===== src/rtl/sensor_data_arbiter_pkg.sv =====
// rtl/sensor_data_arbiter_pkg.sv - shared state encodings and tx word layout for the sensor arbiter
package sensor_data_arbiter_pkg;

  typedef enum logic [1:0] {
    ST_IDLE    = 2'd0,
    ST_CAPTURE = 2'd1,
    ST_RELEASE = 2'd2,
    ST_SEND    = 2'd3
  } arb_state_t;

  localparam int NB_SENSORS_DEFAULT  = 4;
  localparam int DATA_WIDTH_DEFAULT  = 102;
  localparam int ACK_TIMEOUT_DEFAULT = 16;

  // tx word layout: iterations in the low bits, sensor id directly above them
  localparam int TX_ITER_LSB = 0;

  function automatic int id_width(input int nb_sensors);
    return (nb_sensors > 1) ? $clog2(nb_sensors) : 1;
  endfunction

  function automatic int tx_id_lsb(input int data_width);
    return TX_ITER_LSB + data_width;
  endfunction

  function automatic int tx_width(input int nb_sensors, input int data_width);
    return id_width(nb_sensors) + data_width;
  endfunction

endpackage


===== src/rtl/sensor_data_arbiter_rr_picker.sv =====
// rtl/sensor_data_arbiter_rr_picker.sv - combinational round-robin picker: first request at or after rr_ptr
module rr_priority_picker #(
  parameter int NB_SENSORS = 4,
  parameter int ID_WIDTH   = 2
) (
  input  logic [NB_SENSORS-1:0] req,
  input  logic [ID_WIDTH-1:0]   rr_ptr,
  output logic [ID_WIDTH-1:0]   grant,
  output logic                  any_req
);

  logic [ID_WIDTH-1:0] idx;

  // Walk offsets from farthest to nearest so the closest request to rr_ptr wins.
  always_comb begin
    grant = '0;
    idx   = '0;
    for (int off = NB_SENSORS - 1; off >= 0; off--) begin
      idx = ID_WIDTH'((int'(rr_ptr) + off) % NB_SENSORS);
      if (req[idx]) begin
        grant = idx;
      end
    end
  end

  assign any_req = |req;

endmodule


===== src/rtl/sensor_data_arbiter.sv =====
// rtl/sensor_data_arbiter.sv - shares one transmitter among per-photodiode data parsers
module sensor_data_arbiter
  import sensor_data_arbiter_pkg::*;
#(
  parameter int NB_SENSORS  = NB_SENSORS_DEFAULT,
  parameter int DATA_WIDTH  = DATA_WIDTH_DEFAULT,
  parameter int ID_WIDTH    = id_width(NB_SENSORS),
  parameter int ACK_TIMEOUT = ACK_TIMEOUT_DEFAULT
) (
  input  logic                             clk_72MHz,
  input  logic                             reset_n,
  input  logic [NB_SENSORS-1:0]            sensor_enable,
  input  logic [NB_SENSORS-1:0]            sensor_data_avl,
  input  logic [NB_SENSORS*DATA_WIDTH-1:0] sensor_iterations,
  output logic [NB_SENSORS-1:0]            reset_parser,
  output logic [ID_WIDTH+DATA_WIDTH-1:0]   tx_data,
  output logic                             tx_valid,
  input  logic                             tx_ready,
  output logic                             ack_timeout_err,
  output logic [ID_WIDTH-1:0]              err_sensor_id
);

  localparam int CNT_W  = $clog2(ACK_TIMEOUT + 1);
  localparam int ID_LSB = tx_id_lsb(DATA_WIDTH);

  arb_state_t          state;
  logic [ID_WIDTH-1:0] rr_ptr;
  logic [ID_WIDTH-1:0] gnt;
  logic [CNT_W-1:0]    count;

  logic [NB_SENSORS-1:0] req;
  logic [ID_WIDTH-1:0]   pick;
  logic                  any_req;
  logic [ID_WIDTH-1:0]   gnt_next;
  logic [DATA_WIDTH-1:0] iter_words [NB_SENSORS];

  for (genvar i = 0; i < NB_SENSORS; i++) begin : g_unpack
    assign iter_words[i] = sensor_iterations[i*DATA_WIDTH +: DATA_WIDTH];
  end

  // Masking happens only here; a grant already taken is not revoked by sensor_enable.
  assign req = sensor_data_avl & sensor_enable;

  assign gnt_next = (int'(gnt) == NB_SENSORS - 1) ? '0 : gnt + ID_WIDTH'(1);

  rr_priority_picker #(
    .NB_SENSORS (NB_SENSORS),
    .ID_WIDTH   (ID_WIDTH)
  ) u_picker (
    .req     (req),
    .rr_ptr  (rr_ptr),
    .grant   (pick),
    .any_req (any_req)
  );

  always_ff @(posedge clk_72MHz or negedge reset_n) begin
    if (!reset_n) begin
      state           <= ST_IDLE;
      rr_ptr          <= '0;
      gnt             <= '0;
      count           <= '0;
      reset_parser    <= '0;
      tx_data         <= '0;
      tx_valid        <= 1'b0;
      ack_timeout_err <= 1'b0;
      err_sensor_id   <= '0;
    end else begin
      case (state)
        ST_IDLE: begin
          if (any_req) begin
            gnt   <= pick;
            state <= ST_CAPTURE;
          end
        end

        ST_CAPTURE: begin
          tx_data[ID_LSB +: ID_WIDTH]        <= gnt;
          tx_data[TX_ITER_LSB +: DATA_WIDTH] <= iter_words[gnt];
          reset_parser                       <= NB_SENSORS'(1) << gnt;
          count                              <= '0;
          state                              <= ST_RELEASE;
        end

        ST_RELEASE: begin
          count <= count + CNT_W'(1);
          if (!sensor_data_avl[gnt]) begin
            reset_parser <= '0;
            state        <= ST_SEND;
          end else if (count == CNT_W'(ACK_TIMEOUT - 1)) begin
            // Parser ignored the release; the word already latched still goes out.
            reset_parser    <= '0;
            ack_timeout_err <= 1'b1;
            err_sensor_id   <= gnt;
            state           <= ST_SEND;
          end
        end

        ST_SEND: begin
          if (!tx_valid) begin
            tx_valid <= 1'b1;
          end else if (tx_ready) begin
            tx_valid <= 1'b0;
            rr_ptr   <= gnt_next;
            state    <= ST_IDLE;
          end
        end

        default: state <= ST_IDLE;
      endcase
    end
  end

endmodule

===== config.mk =====
export PLATFORM = ihp-sg13g2
export DESIGN_NAME = sensor_data_arbiter
export DESIGN_NICKNAME = d
export VERILOG_FILES = /design/src/rtl/sensor_data_arbiter_pkg.sv /design/src/rtl/sensor_data_arbiter_rr_picker.sv /design/src/rtl/sensor_data_arbiter.sv
export SDC_FILE = /design/constraint.sdc
export NUM_CORES = 1
export LEC_CHECK = 0
export ABC_AREA = 1
export BUFFER_PORTS_ARGS = -buffer_cell sg13g2_buf_2
export CORE_MARGIN = 20
export CORE_UTILIZATION = 39
export CTS_CLUSTER_DIAMETER = 200
export CTS_CLUSTER_SIZE = 5
export DETAILED_ROUTE_END_ITERATION = 6
export PLACE_DENSITY = 0.75
export SLEW_MARGIN = 20
export SYNTH_ARGS = -nofsm -noshare
export SYNTH_HDL_FRONTEND = slang
export SYNTH_HIERARCHICAL = 1
export SYNTH_SLANG_ARGS = --single-unit

===== constraint.sdc =====
create_clock -name clk_72MHz -period 0.96 [get_ports clk_72MHz]
set_clock_uncertainty 0.05 [all_clocks]
set_input_delay 0.192 -clock clk_72MHz [delete_from_list [all_inputs] [get_ports clk_72MHz]]
set_output_delay 0.192 -clock clk_72MHz [all_outputs]
set_load 0.005 [all_outputs]

==> impl_metrics.csv <==
group,metric,value,unit
finish,stdcell_area,0.0233,mm^2
yosys,synthXorXnorAreaFrac,0.217,%
timing,post-route-min-period,1.09,ns
global_routing,globalRouteOverflowTotal,0,
timing,setup_slack,-0.135,ns
global_routing,grt_usage,13.4,%
min_path,hold_class,"in -> reg",
cts,clock_sinks,123,
yosys,syn_inst,847,
cts,htreeDepth,5,
drt,metal3WireLength,22.5,mm
yosys,synth_comb_area_leader,"compound AO/OA/AOI/OAI gates",
place,io_buffers,530,
drt,drc_errors,0,
flow_run,max_cap_viol_count,0,
cts,clock-root-buffer,"buf_8",
yosys,yosys_warnings,4,
yosys,yosys-top-cells-area,"dfrbpq_1, a22oi_1, a21oi_1",
finish,syn2layout_area_growth,74.6,%
drt,postRouteWirelength,54.1,mm
timing,hold_slack,0.0257,ns
cts,clkLatencyLatePin,0.36,ns
die,start_util,39.9,%
place,gp_congestion,0.649,
finish,drive_above_1_share,51.8,%
worst_setup_path,cp.arrival,1.29,ns
yosys,netlist_area,0.0134,mm^2
cts,path_clk_slew,0.02,ns
yosys,synth_seq_cells,123,
drt,drt_iter0_drc,599,
worst_setup_path,worstPathMaxFanout,8,
place,dpl-instance-area,0.0196,mm^2
yosys,yosysTopAreaCellShare,45.1,%
yosys,ys_seq_area_share,45.1,%
drt,drt_pre_antenna_iters,4,
cts,tritoncts,"built",
drt,routedWlPerCell,33.7,um
yosys,synth_compound_area_share,25.7,%
place,dp_slack,-0.246,ns
global_routing,grt_max_degree,17,
drt,vias,9612,
yosys,yosys.area.top_type,"dfrbpq_1",
global_routing,first_global_vias,9657,
cts,cts_buffers,49,
yosys,syn_avg_cell_area,15.8,um^2
die,fp.dieH,225,um
timing,setup_viol,112,
power,finalPower,35.4,mW
worst_setup_path,critPathKind,"reg -> reg",
timing,finalHoldViolations,0,
cts,clock_path_buffers,3,
finish,n_antenna_cell,0,
place,hpwl,43.2,mm
global_routing,grt_first_pass_wirelength,75.8,mm
drt,wl_metal2,27.8,mm
timing,drv_slew,0,
finish,fin_cells,1605,
timing,fin_tns_setup,-9.14,ns
die,die_w,225,um
timing,worst_pin_slew,0.230,ns
power,irDropWorstVdd,27.3,mV
yosys,synthMuxAreaShare,0,%
yosys,syn-num-nets,1266,
place,dp.cells,1503,
finish,layout.nets,2021,
worst_setup_path,required,1.15,ns
die,fp-row-count,48,
die,top_level_ports,531,
timing,rsz0062_at_grt,"true",
timing,drv_fanout,1,
drt,vias_per_cell,5.99,
worst_setup_path,worstSetupStartpointType,"register",
run_status,status,"finished with violations",
power,cellPowerDensity,1520,mW/mm^2
finish,utilization,69.6,%
die,tapCellCount,0,
yosys,synthDistinctLibCells,28,
die,dieArea,0.0507,mm^2
timing,fmax,913,MHz
power,leakagePower,908,nW
timing,fin_crit_sh,114,%
drt,wl_metal4,3.73,mm
finish,num-fill-cells,1535,
run_status,violations,"max-fanout violations, negative setup slack",
drt,antenna_left,0,
yosys,synthSimpleGateAreaFrac,18.2,%
global_routing,antenna_found_initial,0,
die,coreArea,0.0335,mm^2
worst_setup_path,end_kind,"register",
timing,slew_headroom,90.8,%
where the power goes:
group	switching [mW]	internal (mW)	total (mW)
combinational	7.84	9.49	17.3
sequential	0.872	10.3	11.2
clock	1.96	4.94	6.91
total	10.7	24.7	35.4
metal layers:
metal,track usage [%],part of all wire (%)
Metal2,33.9,51
Metal3,20.2,42
Metal4,1.07,6.9
Metal5,0.00681,0.067
area by class of cell:
class / instances / area (um^2) / area share [%]
repair buffers: 778 / 9380 / 40.2
clock buffers: 49 / 1500 / 6.45
flip-flops and latches: 123 / 6040 / 25.9
inverters: 23 / 198 / 0.847
multi-input cells: 627 / 6190 / 26.5
clock inverters: 5 / 27.2 / 0.117
worst paths after layout:
check | cells past startpoint | to | slack [ns] | start
max | 7 | tx_data[31] | -0.13 | gnt[1]
min | 3 | tx_data[41] | 0.03 | sensor_iterations[347]
max reg2reg | 7 | tx_data[31] | -0.13 | gnt[1]
min reg2reg | 1 | ack_timeout_err | 0.23 | ack_timeout_err
max in group asynchronous | 3 | tx_data[23] | 0.51 | reset_n
min in group asynchronous | 1 | tx_data[71] | 0.06 | reset_n
worst max-delay path: stages (launching register included):
cell	delay (ns)
dfrbpq_2	0.22
nor2_2	0.13
buf_8	0.14
buf_16	0.09
buf_8	0.07
a22oi_1	0.09
a21oi_2	0.09
nand2b_1	0.09
cells by family (layout without fill, tap and decap cells):
| group | Yosys count | after routing |
|---|---|---|
| compound gates | 336 | 336 |
| simple gates | 289 | 289 |
| flops | 123 | 123 |
| buf+inv | 97 | 855 |
| xor+xnor | 2 | 2 |
placed cells by master (no fill, tap or decap), types with 7 or more instances in the layout:
cell type and instances:
a21oi_1 98, a21oi_2 39, a221oi_1 12, a22oi_1 180, buf_1 82, buf_16 48, buf_2 561, buf_4 9
buf_8 113, dfrbpq_1 116, dfrbpq_2 7, dlygate4sd3_1 14, inv_1 20, nand2_1 115, nand2_2 33, nand2b_1 94
nand3_1 9, nor2_2 8, nor2b_1 14, o21ai_1 7
flip-flops by register name (all words and copies together), names as in the netlist:
name,cells
rr_ptr,2
state,2
count,5
ack_timeout_err,1
tx_valid,1
reset_parser,4
tx_data,104
gnt,2
err_sensor_id,2
repair_timing:
item,4_1_cts,5_1_grt
hold endpoints to repair,11,0
hold buffers,14,0
gates resized for setup,96,99
setup endpoints to repair,119,121
pin swaps,58,57
setup buffers,16,20
cells in the mapped netlist, drive strengths merged:
library cell and count:
a22oi 180, nand2 148, a21oi 137, dfrbpq 123, nand2b 95, buf 74
inv 23, nor2b 18, nor2 14, a221oi 12, nand3 9, o21ai 7
nor3 4, nand4 1, xnor2 1, xor2 1
(Power assumes the default switching activity.)
